The PDK used here is ASAP7 with modified .lib files: the timing, capacitance and power values were changed, while the .lef, .gds and wire RC files are unchanged. All results below are for the modified .lib, and differ from what the original PDK gives.

`config.mk`:
```
export PLATFORM = asap7
export DESIGN_NAME = qtable_update_sched_flat
export DESIGN_NICKNAME = d
export VERILOG_FILES = /design/src/rtl/qtable_update_sched_pkg.sv /design/src/rtl/qtable_update_sched_if.sv /design/src/rtl/qtable_update_sched_pkt_fifo.sv /design/src/rtl/qtable_update_sched.sv /design/src/flat_wrapper.sv
export SDC_FILE = /design/constraint.sdc
export NUM_CORES = 1
export LEC_CHECK = 0
export BUFFER_PORTS_ARGS = -buffer_cell BUFx3_ASAP7_75t_R
export CORE_ASPECT_RATIO = 1.1
export CORE_MARGIN = 2.5
export CORE_UTILIZATION = 54
export CORNER = TC
export DETAILED_ROUTE_END_ITERATION = 16
export HOLD_SLACK_MARGIN = 5.0
export PLACE_DENSITY_LB_ADDON = 0.2
export SLEW_MARGIN = 40
export SYNTH_ARGS = -nofsm -noshare
export SYNTH_HDL_FRONTEND = slang
export SYNTH_SLANG_ARGS = --single-unit
export TC_NLDM_LIB_FILES = /design/modified/asap7sc7p5t_AO_RVT_TT_nldm_211120.lib /design/modified/asap7sc7p5t_INVBUF_RVT_TT_nldm_220122.lib /design/modified/asap7sc7p5t_OA_RVT_TT_nldm_211120.lib /design/modified/asap7sc7p5t_SIMPLE_RVT_TT_nldm_211120.lib /design/modified/asap7sc7p5t_SEQ_RVT_TT_nldm_220123.lib
```
`constraint.sdc`:
```
# times in ps, capacitances in fF
create_clock -name clock -period 748 [get_ports clock]
set_input_delay 149.6 -clock clock [delete_from_list [all_inputs] [get_ports clock]]
set_output_delay 149.6 -clock clock [all_outputs]
set_load 5 [all_outputs]
```
`src/rtl/qtable_update_sched_pkg.sv`:
```
`default_nettype none
// ============================================================================
// Module   : qtable_update_sched_pkg
// Brief    : Shared types and constants for the Q-table update scheduler.
// Revision : 1.0 - initial release
// ============================================================================
package qtable_update_sched_pkg;

    localparam int DEF_WORD_WIDTH = 16;
    localparam int DEF_ADDR_WIDTH = 11;

    localparam logic [2:0] PKT_FEEDBACK    = 3'd1;
    localparam logic [2:0] PKT_CH_ANNOUNCE = 3'd2;

    typedef enum logic [2:0] {
        ST_IDLE   = 3'd0,
        ST_ROUTE  = 3'd1,
        ST_LAUNCH = 3'd2,
        ST_WAIT   = 3'd3,
        ST_ABORT  = 3'd4
    } sched_state_t;

    typedef enum logic {
        OWNER_READER = 1'b0,
        OWNER_ENGINE = 1'b1
    } owner_t;

    function automatic logic pkt_type_supported(input logic [2:0] pkt_type);
        return (pkt_type == PKT_FEEDBACK) || (pkt_type == PKT_CH_ANNOUNCE);
    endfunction

endpackage
`default_nettype wire

```
`src/rtl/qtable_update_sched_if.sv`:
```
`default_nettype none
// ============================================================================
// Module   : qtable_update_sched_if
// Brief    : Packet, update-engine, route-reader and memory-port signal bundle.
// Revision : 1.0 - initial release
// ============================================================================
interface qtable_update_sched_if
    import qtable_update_sched_pkg::*;
#(
    parameter int WORD_WIDTH = DEF_WORD_WIDTH,
    parameter int ADDR_WIDTH = DEF_ADDR_WIDTH
);
    logic                  pkt_valid;
    logic                  pkt_ready;
    logic [WORD_WIDTH-1:0] pkt_source_id;
    logic [WORD_WIDTH-1:0] pkt_cluster_id;
    logic [WORD_WIDTH-1:0] pkt_energy;
    logic [WORD_WIDTH-1:0] pkt_qvalue;
    logic [2:0]            pkt_type;

    logic                  upd_en;
    logic [WORD_WIDTH-1:0] upd_source_id;
    logic [WORD_WIDTH-1:0] upd_cluster_id;
    logic [WORD_WIDTH-1:0] upd_energy;
    logic [WORD_WIDTH-1:0] upd_qvalue;
    logic                  upd_abort;
    logic                  upd_done;
    logic [ADDR_WIDTH-1:0] upd_mem_addr;
    logic                  upd_mem_wr_en;

    logic                  rd_req;
    logic [ADDR_WIDTH-1:0] rd_addr;
    logic                  rd_gnt;

    logic [ADDR_WIDTH-1:0] mem_addr;
    logic                  mem_wr_en;
    logic [7:0]            drop_count;
    logic                  err_timeout;

    modport master (
        output pkt_valid, pkt_source_id, pkt_cluster_id, pkt_energy, pkt_qvalue, pkt_type,
        output upd_done, upd_mem_addr, upd_mem_wr_en, rd_req, rd_addr,
        input  pkt_ready, upd_en, upd_source_id, upd_cluster_id, upd_energy, upd_qvalue,
        input  upd_abort, rd_gnt, mem_addr, mem_wr_en, drop_count, err_timeout
    );

    modport slave (
        input  pkt_valid, pkt_source_id, pkt_cluster_id, pkt_energy, pkt_qvalue, pkt_type,
        input  upd_done, upd_mem_addr, upd_mem_wr_en, rd_req, rd_addr,
        output pkt_ready, upd_en, upd_source_id, upd_cluster_id, upd_energy, upd_qvalue,
        output upd_abort, rd_gnt, mem_addr, mem_wr_en, drop_count, err_timeout
    );

endinterface
`default_nettype wire

```
`src/rtl/qtable_update_sched_pkt_fifo.sv`:
```
`default_nettype none
// ============================================================================
// Module   : qtable_update_sched_pkt_fifo
// Brief    : Circular synchronous FIFO holding packed packet fields.
// Revision : 1.0 - initial release
// ============================================================================
module qtable_update_sched_pkt_fifo #(
    parameter int DATA_WIDTH = 64,
    parameter int DEPTH      = 4
) (
    input  logic                  clock,
    input  logic                  rst,
    input  logic                  push,
    input  logic [DATA_WIDTH-1:0] push_data,
    input  logic                  pop,
    output logic [DATA_WIDTH-1:0] pop_data,
    output logic                  full,
    output logic                  empty
);
    localparam int PW = $clog2(DEPTH);
    localparam int CW = PW + 1;
    localparam logic [CW-1:0] C_DEPTH = CW'(DEPTH);

    logic [DATA_WIDTH-1:0] r_mem [DEPTH];
    logic [PW-1:0]         r_wr_ptr;
    logic [PW-1:0]         r_rd_ptr;
    logic [CW-1:0]         r_count;
    logic                  w_do_push;
    logic                  w_do_pop;

    assign w_do_push = push && !full;
    assign w_do_pop  = pop && !empty;
    assign full      = (r_count == C_DEPTH);
    assign empty     = (r_count == '0);
    assign pop_data  = r_mem[r_rd_ptr];

    always_ff @(posedge clock or posedge rst) begin
        if (rst) begin
            r_wr_ptr <= '0;
            r_rd_ptr <= '0;
            r_count  <= '0;
        end else begin
            if (w_do_push) r_wr_ptr <= r_wr_ptr + 1'b1;
            if (w_do_pop)  r_rd_ptr <= r_rd_ptr + 1'b1;
            case ({w_do_push, w_do_pop})
                2'b10:   r_count <= r_count + 1'b1;
                2'b01:   r_count <= r_count - 1'b1;
                default: r_count <= r_count;
            endcase
        end
    end

    // Storage needs no reset: occupancy is tracked by the pointers and count.
    always_ff @(posedge clock) begin
        if (w_do_push) r_mem[r_wr_ptr] <= push_data;
    end

endmodule
`default_nettype wire

```
`src/rtl/qtable_update_sched.sv`:
```
`default_nettype none
// ============================================================================
// Module   : qtable_update_sched
// Brief    : Buffers update packets, launches the Q-table engine with timeout,
//            and shares the neighbor-table port with the route reader.
// Revision : 1.0 - initial release
// ============================================================================
module qtable_update_sched
    import qtable_update_sched_pkg::*;
#(
    parameter int WORD_WIDTH     = DEF_WORD_WIDTH,
    parameter int ADDR_WIDTH     = DEF_ADDR_WIDTH,
    parameter int FIFO_DEPTH     = 4,
    parameter int TIMEOUT_CYCLES = 256
) (
    input  logic                  clock,
    input  logic                  rst,
    qtable_update_sched_if.slave  bus
);
    localparam int PKT_WIDTH = 4 * WORD_WIDTH;
    localparam int TW        = $clog2(TIMEOUT_CYCLES) + 1;
    localparam logic [TW-1:0] C_TIMER_LAST = TW'(TIMEOUT_CYCLES - 1);

    sched_state_t          r_state;
    sched_state_t          w_state_nxt;
    owner_t                r_last_owner;
    logic [TW-1:0]         r_timer;
    logic [WORD_WIDTH-1:0] r_src;
    logic [WORD_WIDTH-1:0] r_cluster;
    logic [WORD_WIDTH-1:0] r_energy;
    logic [WORD_WIDTH-1:0] r_qvalue;
    logic [7:0]            r_drop_count;
    logic                  r_err_timeout;

    logic                  w_fifo_full;
    logic                  w_fifo_empty;
    logic [PKT_WIDTH-1:0]  w_fifo_head;
    logic                  w_pkt_ready;
    logic                  w_accept;
    logic                  w_push;
    logic                  w_drop;
    logic                  w_pop;
    logic                  w_upd_en;
    logic                  w_upd_abort;
    logic                  w_rd_gnt;
    logic [ADDR_WIDTH-1:0] w_mem_addr;
    logic                  w_mem_wr_en;

    assign w_pkt_ready = !w_fifo_full && !rst;
    assign w_accept    = bus.pkt_valid && w_pkt_ready;
    assign w_push      = w_accept && pkt_type_supported(bus.pkt_type);
    assign w_drop      = w_accept && !pkt_type_supported(bus.pkt_type);

    qtable_update_sched_pkt_fifo #(
        .DATA_WIDTH (PKT_WIDTH),
        .DEPTH      (FIFO_DEPTH)
    ) u_pkt_fifo (
        .clock     (clock),
        .rst       (rst),
        .push      (w_push),
        .push_data ({bus.pkt_source_id, bus.pkt_cluster_id, bus.pkt_energy, bus.pkt_qvalue}),
        .pop       (w_pop),
        .pop_data  (w_fifo_head),
        .full      (w_fifo_full),
        .empty     (w_fifo_empty)
    );

    // The head is popped on the edge entering LAUNCH so the fields are
    // already valid while upd_en is high.
    always_comb begin
        w_state_nxt = r_state;
        w_pop       = 1'b0;
        w_upd_en    = 1'b0;
        w_upd_abort = 1'b0;
        w_rd_gnt    = 1'b0;
        w_mem_addr  = '0;
        w_mem_wr_en = 1'b0;
        case (r_state)
            ST_IDLE: begin
                if (bus.rd_req && (w_fifo_empty || r_last_owner == OWNER_ENGINE)) begin
                    w_state_nxt = ST_ROUTE;
                end else if (!w_fifo_empty) begin
                    w_state_nxt = ST_LAUNCH;
                    w_pop       = 1'b1;
                end
            end
            ST_ROUTE: begin
                w_rd_gnt    = 1'b1;
                w_mem_addr  = bus.rd_addr;
                w_state_nxt = ST_IDLE;
            end
            ST_LAUNCH: begin
                w_upd_en    = 1'b1;
                w_mem_addr  = bus.upd_mem_addr;
                w_mem_wr_en = bus.upd_mem_wr_en;
                w_state_nxt = ST_WAIT;
            end
            ST_WAIT: begin
                w_mem_addr  = bus.upd_mem_addr;
                w_mem_wr_en = bus.upd_mem_wr_en;
                if (bus.upd_done) begin
                    w_state_nxt = ST_IDLE;
                end else if (r_timer == C_TIMER_LAST) begin
                    w_state_nxt = ST_ABORT;
                end
            end
            ST_ABORT: begin
                w_upd_abort = 1'b1;
                w_mem_addr  = bus.upd_mem_addr;
                w_mem_wr_en = bus.upd_mem_wr_en;
                w_state_nxt = ST_IDLE;
            end
            default: w_state_nxt = ST_IDLE;
        endcase
    end

    always_ff @(posedge clock or posedge rst) begin
        if (rst) begin
            r_state       <= ST_IDLE;
            r_last_owner  <= OWNER_READER;
            r_timer       <= '0;
            r_src         <= '0;
            r_cluster     <= '0;
            r_energy      <= '0;
            r_qvalue      <= '0;
            r_drop_count  <= '0;
            r_err_timeout <= 1'b0;
        end else begin
            r_state <= w_state_nxt;
            if (w_pop) {r_src, r_cluster, r_energy, r_qvalue} <= w_fifo_head;
            case (r_state)
                ST_ROUTE:  r_last_owner <= OWNER_READER;
                ST_LAUNCH: begin
                    r_last_owner <= OWNER_ENGINE;
                    r_timer      <= '0;
                end
                ST_WAIT:   r_timer <= r_timer + 1'b1;
                ST_ABORT:  r_err_timeout <= 1'b1;
                default:   ;
            endcase
            if (w_drop && r_drop_count != 8'hFF) r_drop_count <= r_drop_count + 8'd1;
        end
    end

    assign bus.pkt_ready      = w_pkt_ready;
    assign bus.upd_en         = w_upd_en;
    assign bus.upd_abort      = w_upd_abort;
    assign bus.rd_gnt         = w_rd_gnt;
    assign bus.mem_addr       = w_mem_addr;
    assign bus.mem_wr_en      = w_mem_wr_en;
    assign bus.upd_source_id  = r_src;
    assign bus.upd_cluster_id = r_cluster;
    assign bus.upd_energy     = r_energy;
    assign bus.upd_qvalue     = r_qvalue;
    assign bus.drop_count     = r_drop_count;
    assign bus.err_timeout    = r_err_timeout;

endmodule
`default_nettype wire

```
`src/flat_wrapper.sv`:
```
// flat-port wrapper written by rule: the top's interface ports become plain ports
module qtable_update_sched_flat import qtable_update_sched_pkg::*;
#(
    parameter int WORD_WIDTH     = DEF_WORD_WIDTH,
    parameter int ADDR_WIDTH     = DEF_ADDR_WIDTH,
    parameter int FIFO_DEPTH     = 4,
    parameter int TIMEOUT_CYCLES = 256
)
  (clock, rst, bus_pkt_valid, bus_pkt_source_id, bus_pkt_cluster_id, bus_pkt_energy, bus_pkt_qvalue, bus_pkt_type, bus_upd_done, bus_upd_mem_addr, bus_upd_mem_wr_en, bus_rd_req, bus_rd_addr, bus_pkt_ready, bus_upd_en, bus_upd_source_id, bus_upd_cluster_id, bus_upd_energy, bus_upd_qvalue, bus_upd_abort, bus_rd_gnt, bus_mem_addr, bus_mem_wr_en, bus_drop_count, bus_err_timeout);
  qtable_update_sched_if #(.WORD_WIDTH(WORD_WIDTH), .ADDR_WIDTH(ADDR_WIDTH)) bus_i ();
  input  logic clock;
  input  logic rst;
  input wire logic [$bits(bus_i.pkt_valid)-1:0] bus_pkt_valid;
  input wire logic [$bits(bus_i.pkt_source_id)-1:0] bus_pkt_source_id;
  input wire logic [$bits(bus_i.pkt_cluster_id)-1:0] bus_pkt_cluster_id;
  input wire logic [$bits(bus_i.pkt_energy)-1:0] bus_pkt_energy;
  input wire logic [$bits(bus_i.pkt_qvalue)-1:0] bus_pkt_qvalue;
  input wire logic [$bits(bus_i.pkt_type)-1:0] bus_pkt_type;
  input wire logic [$bits(bus_i.upd_done)-1:0] bus_upd_done;
  input wire logic [$bits(bus_i.upd_mem_addr)-1:0] bus_upd_mem_addr;
  input wire logic [$bits(bus_i.upd_mem_wr_en)-1:0] bus_upd_mem_wr_en;
  input wire logic [$bits(bus_i.rd_req)-1:0] bus_rd_req;
  input wire logic [$bits(bus_i.rd_addr)-1:0] bus_rd_addr;
  output wire logic [$bits(bus_i.pkt_ready)-1:0] bus_pkt_ready;
  output wire logic [$bits(bus_i.upd_en)-1:0] bus_upd_en;
  output wire logic [$bits(bus_i.upd_source_id)-1:0] bus_upd_source_id;
  output wire logic [$bits(bus_i.upd_cluster_id)-1:0] bus_upd_cluster_id;
  output wire logic [$bits(bus_i.upd_energy)-1:0] bus_upd_energy;
  output wire logic [$bits(bus_i.upd_qvalue)-1:0] bus_upd_qvalue;
  output wire logic [$bits(bus_i.upd_abort)-1:0] bus_upd_abort;
  output wire logic [$bits(bus_i.rd_gnt)-1:0] bus_rd_gnt;
  output wire logic [$bits(bus_i.mem_addr)-1:0] bus_mem_addr;
  output wire logic [$bits(bus_i.mem_wr_en)-1:0] bus_mem_wr_en;
  output wire logic [$bits(bus_i.drop_count)-1:0] bus_drop_count;
  output wire logic [$bits(bus_i.err_timeout)-1:0] bus_err_timeout;
  assign bus_i.pkt_valid = bus_pkt_valid;
  assign bus_i.pkt_source_id = bus_pkt_source_id;
  assign bus_i.pkt_cluster_id = bus_pkt_cluster_id;
  assign bus_i.pkt_energy = bus_pkt_energy;
  assign bus_i.pkt_qvalue = bus_pkt_qvalue;
  assign bus_i.pkt_type = bus_pkt_type;
  assign bus_i.upd_done = bus_upd_done;
  assign bus_i.upd_mem_addr = bus_upd_mem_addr;
  assign bus_i.upd_mem_wr_en = bus_upd_mem_wr_en;
  assign bus_i.rd_req = bus_rd_req;
  assign bus_i.rd_addr = bus_rd_addr;
  assign bus_pkt_ready = bus_i.pkt_ready;
  assign bus_upd_en = bus_i.upd_en;
  assign bus_upd_source_id = bus_i.upd_source_id;
  assign bus_upd_cluster_id = bus_i.upd_cluster_id;
  assign bus_upd_energy = bus_i.upd_energy;
  assign bus_upd_qvalue = bus_i.upd_qvalue;
  assign bus_upd_abort = bus_i.upd_abort;
  assign bus_rd_gnt = bus_i.rd_gnt;
  assign bus_mem_addr = bus_i.mem_addr;
  assign bus_mem_wr_en = bus_i.mem_wr_en;
  assign bus_drop_count = bus_i.drop_count;
  assign bus_err_timeout = bus_i.err_timeout;
  qtable_update_sched #(.WORD_WIDTH(WORD_WIDTH), .ADDR_WIDTH(ADDR_WIDTH), .FIFO_DEPTH(FIFO_DEPTH), .TIMEOUT_CYCLES(TIMEOUT_CYCLES)) u_core (.clock(clock), .rst(rst), .bus(bus_i));
endmodule
```
`asap7_excerpts/config.mk`:
```
# From asap7/config.mk (excerpt)
# The design's config.mk overrides what is set with ?=.
export DONT_USE_CELLS          = *x1p*_ASAP7* *xp*_ASAP7*
export DONT_USE_CELLS          += SDF* ICG*
export IO_PLACER_H             ?= M4
export IO_PLACER_V             ?= M5
export MIN_ROUTING_LAYER       ?= M2
export MIN_CLK_ROUTING_LAYER   ?= M4
export MAX_ROUTING_LAYER       ?= M7
```
`asap7_excerpts/tech.lef`:
```
# From asap7/lef/asap7_tech_1x_201209.lef (excerpt)
LAYER M2
  TYPE ROUTING ;
  DIRECTION HORIZONTAL ;
  WIDTH 0.018 ;
  PITCH 0.045 0.036 ;
END M2
LAYER M3
  TYPE ROUTING ;
  DIRECTION VERTICAL ;
  PITCH 0.036 ;
  WIDTH 0.018 ;
END M3
LAYER M4
  TYPE ROUTING ;
  DIRECTION HORIZONTAL ;
  PITCH 0.048 ;
  WIDTH 0.024 ;
END M4
LAYER M5
  TYPE ROUTING ;
  DIRECTION VERTICAL ;
  PITCH 0.048 ;
  WIDTH 0.024 ;
END M5
LAYER M6
  TYPE ROUTING ;
  DIRECTION HORIZONTAL ;
  PITCH 0.064 ;
  WIDTH 0.032 ;
END M6
LAYER M7
  TYPE ROUTING ;
  DIRECTION VERTICAL ;
  PITCH 0.064 ;
  WIDTH 0.032 ;
  TYPE ROUTING ;
  DIRECTION VERTICAL ;
END M7
# From asap7/lef/asap7sc7p5t_28_R_1x_220121a.lef (excerpt)
SITE asap7sc7p5t
  CLASS CORE ;
  SIZE 0.054 BY 0.270 ;
END asap7sc7p5t
```
`asap7_excerpts/setRC.tcl`:
```
# From asap7/setRC.tcl (excerpt)
# Resistance in kohm and capacitance in fF, per um of wire. Final timing uses extracted values instead.
set_layer_rc -layer M2 -resistance 4.62311E-02 -capacitance 1.84542E-01
set_layer_rc -layer M3 -resistance 3.63251E-02 -capacitance 1.53955E-01
set_layer_rc -layer M4 -resistance 2.03083E-02 -capacitance 1.89434E-01
set_layer_rc -layer M5 -resistance 1.93005E-02 -capacitance 1.71593E-01
set_layer_rc -layer M6 -resistance 1.18619E-02 -capacitance 1.76146E-01
set_layer_rc -layer M7 -resistance 1.25311E-02 -capacitance 1.47030E-01
set_wire_rc -signal -resistance 3.23151E-02 -capacitance 1.73323E-01
set_wire_rc -clock -resistance 5.13971E-02 -capacitance 1.44549E-01
```
`asap7_excerpts/modified/cells.lib`:
```
/* modified .lib (not the original values) */
/* An excerpt, not the whole library; the values are the modified ones that the flow read. It holds,
   for a selection of cell families, the type with the most instances after synthesis (run 1). It
   also covers part of the worst setup path after synthesis (run 1). Delay tables are given for some
   arcs of that path, cut to the rows and columns near its slews and loads. Where several tables fit
   an arc's edges, the slowest sets its delay; tables that set no delay on this path are left out.
   The other tables are samples, cut to their first index points. All files have the units and
   conditions of the first. Other cells, attributes and tables are omitted. */
/* /design/modified/asap7sc7p5t_AO_RVT_TT_nldm_211120.lib (modified) */
library (asap7sc7p5t_AO_RVT_TT_nldm_211120) {
  delay_model : table_lookup;
  capacitive_load_unit (1,ff);
  leakage_power_unit : "1pW";
  time_unit : "1ps";
  voltage_unit : "1V";
  input_threshold_pct_fall : 50;
  input_threshold_pct_rise : 50;
  nom_voltage : 0.7;
  output_threshold_pct_fall : 50;
  output_threshold_pct_rise : 50;
  slew_lower_threshold_pct_fall : 10;
  slew_lower_threshold_pct_rise : 10;
  slew_upper_threshold_pct_fall : 90;
  slew_upper_threshold_pct_rise : 90;
  lu_table_template (delay_template_7x7_x1) {
    variable_1 : input_net_transition;
    variable_2 : total_output_net_capacitance;
  }
  power_lut_template (power_template_7x7_x1) {
    variable_1 : input_transition_time;
    variable_2 : total_output_net_capacitance;
  }
  cell (AO21x1_ASAP7_75t_R) {
    area : 0.08748;
    leakage_power () {
      value : 220.826;
    }
    pin (Y) {
      direction : output;
      function : "(A1 * A2) + (B)";
      max_capacitance : 46.08;
      internal_power () {
        related_pin : "B";
        when : "(!A1 * !A2)";
        rise_power (power_template_7x7_x1) {
          index_1 ("5, 10, 20");
          index_2 ("0.72, 1.44, 2.88");
          values ( \
            "0.068729, 0.0714857, 0.0737426", \
            "0.0659002, 0.0685012, 0.070841", \
            "0.0631285, 0.0653206, 0.0682734" \
          );
        }
      }
    }
    pin (A1) {
      direction : input;
      capacitance : 0.467061;
    }
    pin (A2) {
      direction : input;
      capacitance : 0.478817;
    }
    pin (B) {
      direction : input;
      capacitance : 0.479419;
    }
  }
  cell (AO21x2_ASAP7_75t_R) {
    area : 0.10206;
    pin (Y) {
      direction : output;
      function : "(A1 * A2) + (B)";
      max_capacitance : 92.16;
      timing () {
        related_pin : "B";
        timing_sense : positive_unate;
        timing_type : combinational;
        when : "(!A1 * A2)";
        cell_rise (delay_template_7x7_x1) {
          index_1 ("10, 20, 40");
          index_2 ("1.44, 2.88");
          values ( \
            "25.8222, 30.6979", \
            "30.6252, 35.4618", \
            "38.1427, 42.9381" \
          );
        }
      }
    }
    pin (A1) {
      direction : input;
      capacitance : 0.467325;
    }
    pin (A2) {
      direction : input;
      capacitance : 0.480312;
    }
    pin (B) {
      direction : input;
      capacitance : 0.480855;
    }
  }
}
/* /design/modified/asap7sc7p5t_INVBUF_RVT_TT_nldm_220122.lib (modified) */
library (asap7sc7p5t_INVBUF_RVT_TT_nldm_211120) {
  lu_table_template (delay_template_7x7_x1) {
    variable_1 : input_net_transition;
    variable_2 : total_output_net_capacitance;
  }
  cell (BUFx12f_ASAP7_75t_R) {
    area : 0.26244;
    pin (Y) {
      direction : output;
      function : "A";
      max_capacitance : 368.64;
      timing () {
        related_pin : "A";
        timing_sense : positive_unate;
        timing_type : combinational;
        cell_fall (delay_template_7x7_x1) {
          index_1 ("10, 20, 40, 80");
          index_2 ("5.76, 11.52, 23.04");
          values ( \
            "36.6052, 41.3864, 49.3795", \
            "43.6775, 48.441, 56.3788", \
            "55.7294, 60.6503, 68.8075", \
            "72.2314, 77.5541, 86.0781" \
          );
        }
      }
    }
    pin (A) {
      direction : input;
      capacitance : 2.34288;
    }
  }
  cell (BUFx2_ASAP7_75t_R) {
    area : 0.0729;
    leakage_power () {
      value : 178.718;
    }
    pin (Y) {
      direction : output;
      function : "A";
      max_capacitance : 92.16;
    }
    pin (A) {
      direction : input;
      capacitance : 0.534279;
    }
  }
  cell (INVx1_ASAP7_75t_R) {
    area : 0.04374;
    leakage_power () {
      value : 80.8309;
    }
    pin (Y) {
      direction : output;
      function : "!A";
      max_capacitance : 46.08;
    }
    pin (A) {
      direction : input;
      capacitance : 0.719116;
    }
  }
  cell (INVx2_ASAP7_75t_R) {
    area : 0.05832;
    pin (Y) {
      direction : output;
      function : "!A";
      max_capacitance : 92.16;
      timing () {
        related_pin : "A";
        timing_sense : negative_unate;
        timing_type : combinational;
        cell_fall (delay_template_7x7_x1) {
          index_1 ("5, 10, 20");
          index_2 ("23.04, 46.08, 92.16");
          values ( \
            "55.1637, 105.667, 206.566", \
            "57.3935, 107.916, 208.763", \
            "62.292, 112.745, 213.467" \
          );
        }
      }
    }
    pin (A) {
      direction : input;
      capacitance : 1.38366;
    }
  }
}
/* /design/modified/asap7sc7p5t_OA_RVT_TT_nldm_211120.lib (modified) */
library (asap7sc7p5t_OA_RVT_TT_nldm_211120) {
  lu_table_template (delay_template_7x7_x1) {
    variable_1 : input_net_transition;
    variable_2 : total_output_net_capacitance;
  }
  cell (OA211x2_ASAP7_75t_R) {
    area : 0.11664;
    leakage_power () {
      value : 213.902;
    }
    pin (Y) {
      direction : output;
      function : "(A1 * B * C) + (A2 * B * C)";
      max_capacitance : 92.16;
      timing () {
        related_pin : "C";
        timing_sense : positive_unate;
        timing_type : combinational;
        when : "(A1 * A2 * B)";
        cell_fall (delay_template_7x7_x1) {
          index_1 ("160, 320");
          index_2 ("1.44, 2.88, 5.76, 11.52");
          values ( \
            "166.078, 174.903, 188.534, 209.921", \
            "227.366, 237.867, 252.996, 275.975" \
          );
        }
      }
    }
    pin (A1) {
      direction : input;
      capacitance : 0.53202;
    }
    pin (A2) {
      direction : input;
      capacitance : 0.56343;
    }
    pin (B) {
      direction : input;
      capacitance : 0.429255;
    }
    pin (C) {
      direction : input;
      capacitance : 0.440855;
    }
  }
}
/* /design/modified/asap7sc7p5t_SIMPLE_RVT_TT_nldm_211120.lib (modified) */
library (asap7sc7p5t_SIMPLE_RVT_TT_nldm_211120) {
  lu_table_template (delay_template_7x7_x1) {
    variable_1 : input_net_transition;
    variable_2 : total_output_net_capacitance;
  }
  power_lut_template (power_template_7x7_x1) {
    variable_1 : input_transition_time;
    variable_2 : total_output_net_capacitance;
  }
  cell (AND2x2_ASAP7_75t_R) {
    area : 0.08748;
    leakage_power () {
      value : 217.19;
    }
    pin (Y) {
      direction : output;
      function : "(A * B)";
      max_capacitance : 92.16;
    }
    pin (A) {
      direction : input;
      capacitance : 0.41566;
    }
    pin (B) {
      direction : input;
      capacitance : 0.452637;
    }
  }
  cell (AND4x2_ASAP7_75t_R) {
    area : 0.11664;
    pin (Y) {
      direction : output;
      function : "(A * B * C * D)";
      max_capacitance : 92.16;
      timing () {
        related_pin : "C";
        timing_sense : positive_unate;
        timing_type : combinational;
        cell_fall (delay_template_7x7_x1) {
          index_1 ("20, 40, 80");
          index_2 ("1.44, 2.88, 5.76");
          values ( \
            "30.1366, 33.9465, 40.6039", \
            "38.3836, 42.281, 48.9622", \
            "49.7615, 53.9829, 60.8555" \
          );
        }
      }
    }
    pin (A) {
      direction : input;
      capacitance : 0.510928;
    }
    pin (B) {
      direction : input;
      capacitance : 0.473993;
    }
    pin (C) {
      direction : input;
      capacitance : 0.471867;
    }
    pin (D) {
      direction : input;
      capacitance : 0.486602;
    }
  }
  cell (NAND2x1_ASAP7_75t_R) {
    area : 0.08748;
    leakage_power () {
      value : 123.168;
    }
    pin (Y) {
      direction : output;
      function : "(!A) + (!B)";
      max_capacitance : 46.08;
      timing () {
        related_pin : "A";
        timing_sense : negative_unate;
        timing_type : combinational;
        cell_rise (delay_template_7x7_x1) {
          index_1 ("5, 10, 20");
          index_2 ("0.72, 1.44");
          values ( \
            "12.0374, 15.4759", \
            "14.0273, 17.5786", \
            "18.2708, 21.7552" \
          );
        }
      }
    }
    pin (A) {
      direction : input;
      capacitance : 0.861459;
    }
    pin (B) {
      direction : input;
      capacitance : 0.861588;
    }
  }
  cell (NOR2x1_ASAP7_75t_R) {
    area : 0.08748;
    leakage_power () {
      value : 94.3722;
    }
    pin (Y) {
      direction : output;
      function : "(!A * !B)";
      max_capacitance : 46.08;
      timing () {
        related_pin : "B";
        timing_sense : negative_unate;
        timing_type : combinational;
        cell_rise (delay_template_7x7_x1) {
          index_1 ("20, 40, 80");
          index_2 ("0.72, 1.44, 2.88");
          values ( \
            "22.5913, 29.1184, 39.7863", \
            "28.8431, 37.5616, 51.2635", \
            "36.6166, 48.4987, 66.7935" \
          );
        }
      }
      internal_power () {
        related_pin : "B";
        rise_power (power_template_7x7_x1) {
          index_1 ("5, 10");
          index_2 ("0.72, 1.44, 2.88");
          values ( \
            "0.148253, 0.151158, 0.153246", \
            "0.143552, 0.148023, 0.149263" \
          );
        }
      }
    }
    pin (A) {
      direction : input;
      capacitance : 0.931265;
    }
    pin (B) {
      direction : input;
      capacitance : 0.945977;
    }
  }
  cell (OR3x1_ASAP7_75t_R) {
    area : 0.08748;
    leakage_power () {
      value : 89.8957;
    }
    pin (Y) {
      direction : output;
      function : "(A) + (B) + (C)";
      max_capacitance : 46.08;
      timing () {
        related_pin : "A";
        timing_sense : positive_unate;
        timing_type : combinational;
        cell_rise (delay_template_7x7_x1) {
          index_1 ("5, 10, 20");
          index_2 ("0.72, 1.44");
          values ( \
            "18.8927, 23.2383", \
            "21.2722, 25.6096", \
            "25.3547, 29.7026" \
          );
        }
      }
    }
    pin (A) {
      direction : input;
      capacitance : 0.615169;
    }
    pin (B) {
      direction : input;
      capacitance : 0.575184;
    }
    pin (C) {
      direction : input;
      capacitance : 0.575482;
    }
  }
  cell (TIEHIx1_ASAP7_75t_R) {
    area : 0.04374;
    leakage_power () {
      value : 1.28894;
    }
    pin (H) {
      direction : output;
      function : "1";
    }
  }
  cell (XNOR2x2_ASAP7_75t_R) {
    area : 0.16038;
    leakage_power () {
      value : 212.883;
    }
    pin (Y) {
      direction : output;
      function : "(A * B) + (!A * !B)";
      max_capacitance : 92.16;
      timing () {
        related_pin : "A";
        timing_sense : positive_unate;
        timing_type : combinational;
        when : "B";
        cell_rise (delay_template_7x7_x1) {
          index_1 ("5, 10");
          index_2 ("1.44, 2.88");
          values ( \
            "40.6663, 47.5293", \
            "42.8104, 49.6725" \
          );
        }
      }
    }
    pin (A) {
      direction : input;
      capacitance : 0.768397;
    }
    pin (B) {
      direction : input;
      capacitance : 0.742875;
    }
  }
}
/* /design/modified/asap7sc7p5t_SEQ_RVT_TT_nldm_220123.lib (modified) */
library (asap7sc7p5t_SEQ_RVT_TT_nldm_220123) {
  lu_table_template (delay_template_7x7) {
    variable_1 : input_net_transition;
    variable_2 : total_output_net_capacitance;
  }
  power_lut_template (passive_power_template_7x1) {
    variable_1 : input_transition_time;
  }
  cell (DFFHQNx1_ASAP7_75t_R) {
    area : 0.2916;
    leakage_power () {
      value : 229.737;
    }
    pin (QN) {
      direction : output;
      function : "IQN";
      max_capacitance : 46.08;
      timing () {
        related_pin : "CLK";
        timing_sense : non_unate;
        timing_type : rising_edge;
        cell_rise (delay_template_7x7) {
          index_1 ("5, 10, 20");
          index_2 ("0.72, 1.44");
          values ( \
            "59.5447, 65.7333", \
            "61.7364, 67.9319", \
            "65.8744, 72.0717" \
          );
        }
      }
    }
    pin (CLK) {
      direction : input;
      capacitance : 0.465241;
      internal_power () {
        when : "(!D * !QN)";
        fall_power (passive_power_template_7x1) {
          index_1 ("5, 10");
          values ( \
            "0.384471, 0.382171" \
          );
        }
      }
    }
    pin (D) {
      direction : input;
      capacitance : 0.547646;
    }
    ff (IQN,IQNN) {
      clocked_on : "CLK";
      next_state : "!D";
    }
  }
}
```
The following results are with the modified .lib, not the original.
## Cells and area after synthesis (run 1), for the excerpt's cell types

Instances and area:

| cell type | count | total area (um^2) |
|---|---|---|
| NOR2x1 | 262 | 22.920 |
| DFFHQNx1 | 256 | 74.650 |
| AO21x1 | 223 | 19.508 |
| INVx1 | 223 | 9.754 |
| OA211x2 | 131 | 15.280 |
| NAND2x1 | 129 | 11.285 |
| OR3x1 | 68 | 5.949 |
| BUFx2 | 58 | 4.228 |
| AO21x2 | 42 | 4.287 |
| BUFx12f | 28 | 7.348 |
| XNOR2x2 | 12 | 1.925 |
| AND2x2 | 12 | 1.050 |
| AND4x2 | 4 | 0.467 |
| INVx2 | 1 | 0.058 |
| TIEHIx1 | 1 | 0.044 |
| other types (22) | 254 | 52.969 |
| all cells | 1704 | 231.720 |

## Cell delays on the worst setup path before layout (run 1)

No wires, ideal clock.

- Path kind: input -> register
- Input arrival: 149.6 ps

Arc by arc:

| cell type | timing arc | edge in and out | input slew (ps) | load (fF) | arc delay (ps) | output arrival (ps) |
|---|---|---|---|---|---|---|
| INVx2 | A to Y | rise to fall | 0.0 | 68.25 | 152.0 | 301.6 |
| OA211x2 | C to Y | fall to fall | 310.7 | 3.58 | 237.9 | 539.5 |
| AND4x2 | C to Y | fall to fall | 62.3 | 3.35 | 49.9 | 589.4 |
| BUFx12f | A to Y | fall to fall | 21.4 | 16.19 | 52.5 | 641.9 |
| BUFx12f | A to Y | fall to fall | 30.9 | 9.44 | 53.4 | 695.2 |
| NOR2x1 | B to Y | fall to rise | 23.3 | 0.47 | 21.3 | 716.5 |
| AO21x2 | B to Y | rise to rise | 24.5 | 0.55 | 29.3 | 745.8 |

- Arrival: 745.8 ps
- Data required time: 722.0 ps
- Slack: -23.9 ps

The following results are with the modified .lib, not the original.
==> results of run 1 <==
through the flow:
step	hold slack [ps]	total power, mW	instance area (sq um)	utilization [%]	setup WS (ps)
after floorplan	75.6	1.74	236	-	75.6
after global placement	78.5	1.91	244	58.2	142
after detailed placement	79.0	1.93	247	58.7	107
after CTS	16.4	2.24	259	61.6	16.3
after global routing	14.4	2.35	264	62.7	17.7
final	21.1	2.24	264	62.7	42.2
worst max path at each step:
stage	start	endpoint
after detailed placement	bus_pkt_type[1]	u_core.u_pkt_fifo.r_mem[0][23]
final	u_core.r_state[0]	bus_mem_addr[7]
after global placement	bus_pkt_type[1]	u_core.u_pkt_fifo.r_mem[3][52]
after CTS	u_core.r_state[0]	bus_mem_addr[4]
after floorplan	rst	u_core.u_pkt_fifo.r_mem[1][43]
after global routing	u_core.r_state[0]	bus_mem_addr[4]
layout make-up:
cell class	count	area, sq um
tie cells	93	4.07
fillers	2263	157
clock inverters	5	0.365
flip-flops and latches	349	110
clock buffers	28	7.10
multi-input cells	1010	96.7
inverters	224	9.89
well taps	158	4.61
repair buffers	297	31.1
state kept, by name (all words and copies together), names as in the netlist, 3 cells and up:
register and count:
u_core.bus.upd_energy 16, u_core.u_pkt_fifo.r_mem 256, u_core.bus.upd_qvalue 16, u_core.u_pkt_fifo.r_count 3, u_core.bus.drop_count 8, u_core.bus.upd_cluster_id 16, u_core.r_timer 9, u_core.bus.upd_source_id 16
u_core.r_state 3
critical path, delay by kind of cell (launching register included):
kind / cells / cell delay (ps)
AOI/OAI and AO/OA: 1 / 62
and+or+nand+nor: 1 / 80
DFF: 1 / 110
buffers and inverters: 2 / 103
power by group:
part / switching (mW) / leakage (nW) / total [mW] / internal (mW)
Combinational: 0.602 / 177 / 1.06 / 0.454
Clock: 0.185 / 14.9 / 0.315 / 0.129
Sequential: 0.188 / 75.5 / 0.872 / 0.684
cells by family after synthesis:
logic type / count (synthesis) / synth area share, %
XOR/XNOR: 13 / 0.906
other: 1 / 0.0189
buffers and inverters: 344 / 10.8
AO/OA/AOI/OAI: 494 / 21.7
flip-flops: 349 / 47.4
AND/OR/NAND/NOR: 503 / 19.2
cell usage in the layout (no fill, tap or decap), drive strengths merged, types with 2 or more instances in the layout:
master	n
DFFHQN	256
OR3	68
OR4	7
AOI21	4
OAI21	5
AND4	5
AO211	2
INV	229
AND3	12
OA21	65
AO22	17
NAND2	129
XNOR2	13
AO32	2
OA211	131
DFFASRHQN	93
OR2	4
NOR2	263
AO21	265
AND2	12
BUF	325
TIEHI	93
layer usage:
metal | up-vias | routed length, microns | track usage (%) | share of wire [%]
M3 | 721 | 2210 | 16.4 | 48
M7 | - | 0 | 0 | 0
M4 | 139 | 436 | 2.35 | 9.5
M6 | 0 | 0 | 0 | 0
M1 | 6027 | - | - | -
M5 | 0 | 182 | 2.13 | 3.9
M2 | 8153 | 1780 | 18.5 | 39
what timing repair did:
action | in CTS | in global routing
endpoints found under the hold margin | 257 | 0
hold buffers | 65 | 0
gates resized for setup | 0 | 1
setup endpoints to repair | 0 | 11
==> flow_summary.toml, run 1 <==
[sta]
setup_viol_count_final = 0
hold_viol_final = 0
unrepaired_setup_endpoints_after_global_routing = "false"
finalCriticalPeriod_ps = 706
relSlewSlack_pct = 45.5
actual_slew_at_the_worst_max_slew_pin_ps = 174
skew_ps = 17.4
tns_ps = 0
timing.final.crit_share_pct = 94.4
upper_clock_frequency_limit_mhz = 1420
report.final.slew_viol_count = 0

[floorplanning]
initial_utilization_pct = 55.1
fp.coreArea_sq_um = 420
die_w_microns = 24.8
num_rows = 79
die_footprint_sq_um = 661
num_io_pins = 184
vertical_die_dimension_microns = 26.7

[detailed_routing]
drt-initial-drc-count = 290
via_per_inst = 6.95
ant_nets = 0
vias = 15040
drtPass1Iterations = 4
drt_drc_violations_left = 0
wl_per_cell_microns = 2.13
drt_wl_total_mm = 4.61

[setup_path]
r2r_slack_ps = 129
timing.critical_path.arrival_ps = 556
crit_type = "reg -> out"
r2r_end = "u_core.bus.upd_source_id[13]"
worst_setup_path_start_kind = "flip-flop"
max_stage_delay_ps = 110
crit_path_cell_trace = "INVx2 > AND3x1 > AO22x1 > BUFx3"
reg2reg_depth = 7
worstSetupEndpointType = "output port"
required_time_worst_endpoint_ps = 598
worstPathMaxFanout = 13
crit-reg2reg-launch = "u_core.u_pkt_fifo.r_rd_ptr[1]"
crit_path_top_delay_cell = "DFFASRHQNx1_ASAP7_75t_R"

[global_routing]
grt_first_pass_wirelength_mm = 7.11
via_count_of_the_first_global_routing_pass = 13553
track_usage_pct = 8.10
grt_overflow_total = 0
grt_start_max_net_pins = 162

[logic_synthesis]
synth_cell_type_count = 37
synthDominantCellAreaShare_pct = 32.2
synth.area.top_cells = "DFFHQNx1_ASAP7_75t_R (32%), DFFASRHQNx1_ASAP7_75t_R (15%), NOR2x1_ASAP7_75t_R (9.9%)"
synthMostInstantiatedCell = "NOR2x1_ASAP7_75t_R"
yosys_warning_count = 1
synth_top_cells_by_count = "NOR2x1_ASAP7_75t_R (262), DFFHQNx1_ASAP7_75t_R (256), AO21x1_ASAP7_75t_R (223), INVx1_ASAP7_75t_R (223), OA211x2_ASAP7_75t_R (131)"
yosysTopAreaCell = "DFFHQNx1_ASAP7_75t_R"
asyncSetResetFlopFracSynth_pct = 26.6
post_synth_instance_area_sq_um = 232
synth-seq-area-share_pct = 47.4
ys.flop_type = "DFFHQNx1_ASAP7_75t_R"
syn-mean-instance-area_sq_um = 0.136
netlist_instances = 1704
ys_ff_latch = 349

[clocking]
clock_sink_count = 349
clock_tree.htree_level_count = 1
root_buffer = "BUFx8_ASAP7_75t_R"
cts-buffers-inserted = 19
worst_setup_hold_path_clk_slew_ps = 37
cts_buffer_depth = 3
worst_skew_pair_later_pin_latency_ps = 197
postCtsSetupRepairBufs = 0
clock_tree_from_tritoncts = "built"

[placement]
dp_cells = 2049
buffer_ports.inserted = 183
gp_congestion = 0.534
place_hpwl_mm = 3.07

[finish]
finish.cell_count_without_fillers = 2164
area.growth.synth_to_final_pct = 13.8
final_layout_size_suffix_gt1_share_pct = 30.2
nNetsFinal = 2089
num_antenna_cells = 0

[pwr]
vdd_ir_drop_max_mv = 2.77
power-per-cell-area_nw_per_um2 = 8500
power.static_leakage_nw = 267

[hold_path]
min-delay-start = "bus_rd_req"
worst_hold_path.endpoint = "u_core.r_state[0]"
hold_path_depth = 4
min-delay-path-class = "in -> reg"

[status]
run_status = "finished clean"

[run]
max_cap_violations = 0
(Power assumes the default switching activity.)
==> run 2, diff against run 1 <==
--- a/config.mk
+++ b/config.mk
@@ -8,10 +8,12 @@
 export BUFFER_PORTS_ARGS = -buffer_cell BUFx3_ASAP7_75t_R
 export CORE_ASPECT_RATIO = 1.1
 export CORE_MARGIN = 2.5
-export CORE_UTILIZATION = 54
+export CORE_UTILIZATION = 55
 export CORNER = TC
+export CTS_BUF_LIST = BUFx2_ASAP7_75t_R
 export DETAILED_ROUTE_END_ITERATION = 16
 export HOLD_SLACK_MARGIN = 5.0
+export MAX_ROUTING_LAYER = M5
 export PLACE_DENSITY_LB_ADDON = 0.2
 export SLEW_MARGIN = 40
 export SYNTH_ARGS = -nofsm -noshare
The following results are with the modified .lib, not the original.
==> run 2 against run 1 <==
Final area increased by 4.7%; count of clock-buffer cells in the layout increased by 78; clock skew increased by 6.1 ps.
==> flow_summary.toml, run 2 (synthesis results as in run 1) <==
[status]
run_status = "finished clean"

[clocking]
cts_buffer_depth = 3
worst_setup_hold_path_clk_slew_ps = 58
clock_tree_from_tritoncts = "built"
root_buffer = "BUFx2_ASAP7_75t_R"
worst_skew_pair_later_pin_latency_ps = 248
clock_tree.htree_level_count = 2
cts-buffers-inserted = 60
clock_sink_count = 349

[sta]
tns_ps = 0
finalCriticalPeriod_ps = 719
skew_ps = 23.5
relSlewSlack_pct = 43.5
timing.final.crit_share_pct = 96.1
unrepaired_setup_endpoints_after_global_routing = "true"
report.final.slew_viol_count = 0
setup_viol_count_final = 0
actual_slew_at_the_worst_max_slew_pin_ps = 181
upper_clock_frequency_limit_mhz = 1390
hold_viol_final = 0

[global_routing]
grt_overflow_total = 0
track_usage_pct = 11.2
via_count_of_the_first_global_routing_pass = 14846
grt_first_pass_wirelength_mm = 7.52
grt_start_max_net_pins = 86

[setup_path]
max_stage_delay_ps = 111
crit_type = "reg -> out"
crit-reg2reg-launch = "u_core.u_pkt_fifo.r_count[0]"
r2r_slack_ps = 101
timing.critical_path.arrival_ps = 569
worstPathMaxFanout = 13
worst_setup_path_start_kind = "flip-flop"
crit_path_cell_trace = "BUFx3 > AND3x4 > AO22x2 > BUFx6f"
crit_path_top_delay_cell = "DFFASRHQNx1_ASAP7_75t_R"
worstSetupEndpointType = "output port"
critPathLaunch = "u_core.r_state[1]"
required_time_worst_endpoint_ps = 598

[finish]
final_layout_size_suffix_gt1_share_pct = 38.3
area_of_all_sequential_standard_cells_sq_um = 110
area.growth.synth_to_final_pct = 19.2
max_flop_register = "u_core.u_pkt_fifo.r_mem"
area_taken_by_multi_input_logic_gates_sq_um = 97.5
mostFrequentLayoutCell = "BUFx2_ASAP7_75t_R"
final.fill_count = 2156
most-common-layout-cells = "BUFx2_ASAP7_75t_R (326), NOR2x1_ASAP7_75t_R (262), DFFHQNx1_ASAP7_75t_R (256)"
num_antenna_cells = 0
nNetsFinal = 2297
largest_register_ffs = 256

[detailed_routing]
drt_wl_total_mm = 4.81
via_per_inst = 6.68
vias = 16051
ant_nets = 0
drt_drc_violations_left = 0
drt-initial-drc-count = 364
drtPass1Iterations = 4
wl_per_cell_microns = 2.00

[placement]
gp_congestion = 0.586
buffer_ports.inserted = 183
place_hpwl_mm = 3.14

[floorplanning]
vertical_die_dimension_microns = 26.5
num_io_pins = 184
die_footprint_sq_um = 652
fp.coreArea_sq_um = 411
initial_utilization_pct = 56.4
num_rows = 78
die_w_microns = 24.6

[pwr]
total_power_mw = 2.26
power.static_leakage_nw = 274
power-per-cell-area_nw_per_um2 = 8180
vdd_ir_drop_max_mv = 3.11

[hold_path]
min-delay-start = "bus_rd_req"
min-delay-path-class = "in -> reg"

[run]
max_cap_violations = 0
[run 2: layout make-up]
cell class / count / share of cell area, %
tap: 156 / 1.65
timing repair buffer: 463 / 15.4
clock inverter: 2 / 0.0317
tie: 93 / 1.47
clock buffer: 106 / 2.80
inverter: 224 / 3.59
multi-input combinational: 1011 / 35.3
sequential: 349 / 39.8
[run 2: final timing paths]
kind                                            endpoint  depth (start not counted)
max in group asynchronous      u_core.bus.upd_qvalue[14]                         10
min in group asynchronous       u_core.bus.drop_count[2]                          6
hold reg to reg                 u_core.bus.drop_count[6]                          1
setup reg to reg           u_core.u_pkt_fifo.r_mem[0][9]                          9
hold / removal                         u_core.r_state[0]                          6
setup / recovery                         bus_mem_addr[9]                          4
[run 2: timing repair]
action,in CTS,in global routing
endpoints found under the setup margin,13,12
gates resized for setup,9,24
hold endpoints to repair,327,209
hold buffers,164,56
pin swaps,0,9
gates cloned,0,1
setup buffers,5,3
[run 2: worst max-delay path: cells and delay by family, from the launching register on]
| kind | cells | cell delay [ps] |
|---|---|---|
| flip-flops | 1 | 111 |
| buffers and inverters | 2 | 110 |
| AO/OA/AOI/OAI | 1 | 49 |
| AND/OR/NAND/NOR | 1 | 47 |
[run 2: layer usage]
layer / wire length [microns] / track usage (%) / part of all wire (%)
M5: 197 / 2.53 / 4.1
M6: 0 / - / 0
M4: 391 / 2.56 / 8.1
M7: 0 / - / 0
M3: 2360 / 17.5 / 49
M2: 1860 / 19.1 / 39
[run 2: report_power, final]
part           switching [mW]  internal (mW)
combinational           0.617          0.485
clock                   0.191         0.0909
sequential              0.193          0.683
[run 2: metrics by stage]
| stage | instance area, sq um | hold WS (ps) | worst slack [ps] | cells | utilization [%] |
|---|---|---|---|---|---|
| floorplan | 236 | 75.6 | 75.6 | 1796 | - |
| global placement | 245 | 78.9 | 130 | 2046 | 59.7 |
| detailed placement | 248 | 79.9 | 102 | 2057 | 60.3 |
| CTS | 268 | 5.06 | 4.64 | 2334 | 65.3 |
| global route | 276 | 8.13 | -21.3 | 2404 | 67.3 |
| finish | 276 | 45.2 | 29.5 | 2404 | 67.3 |
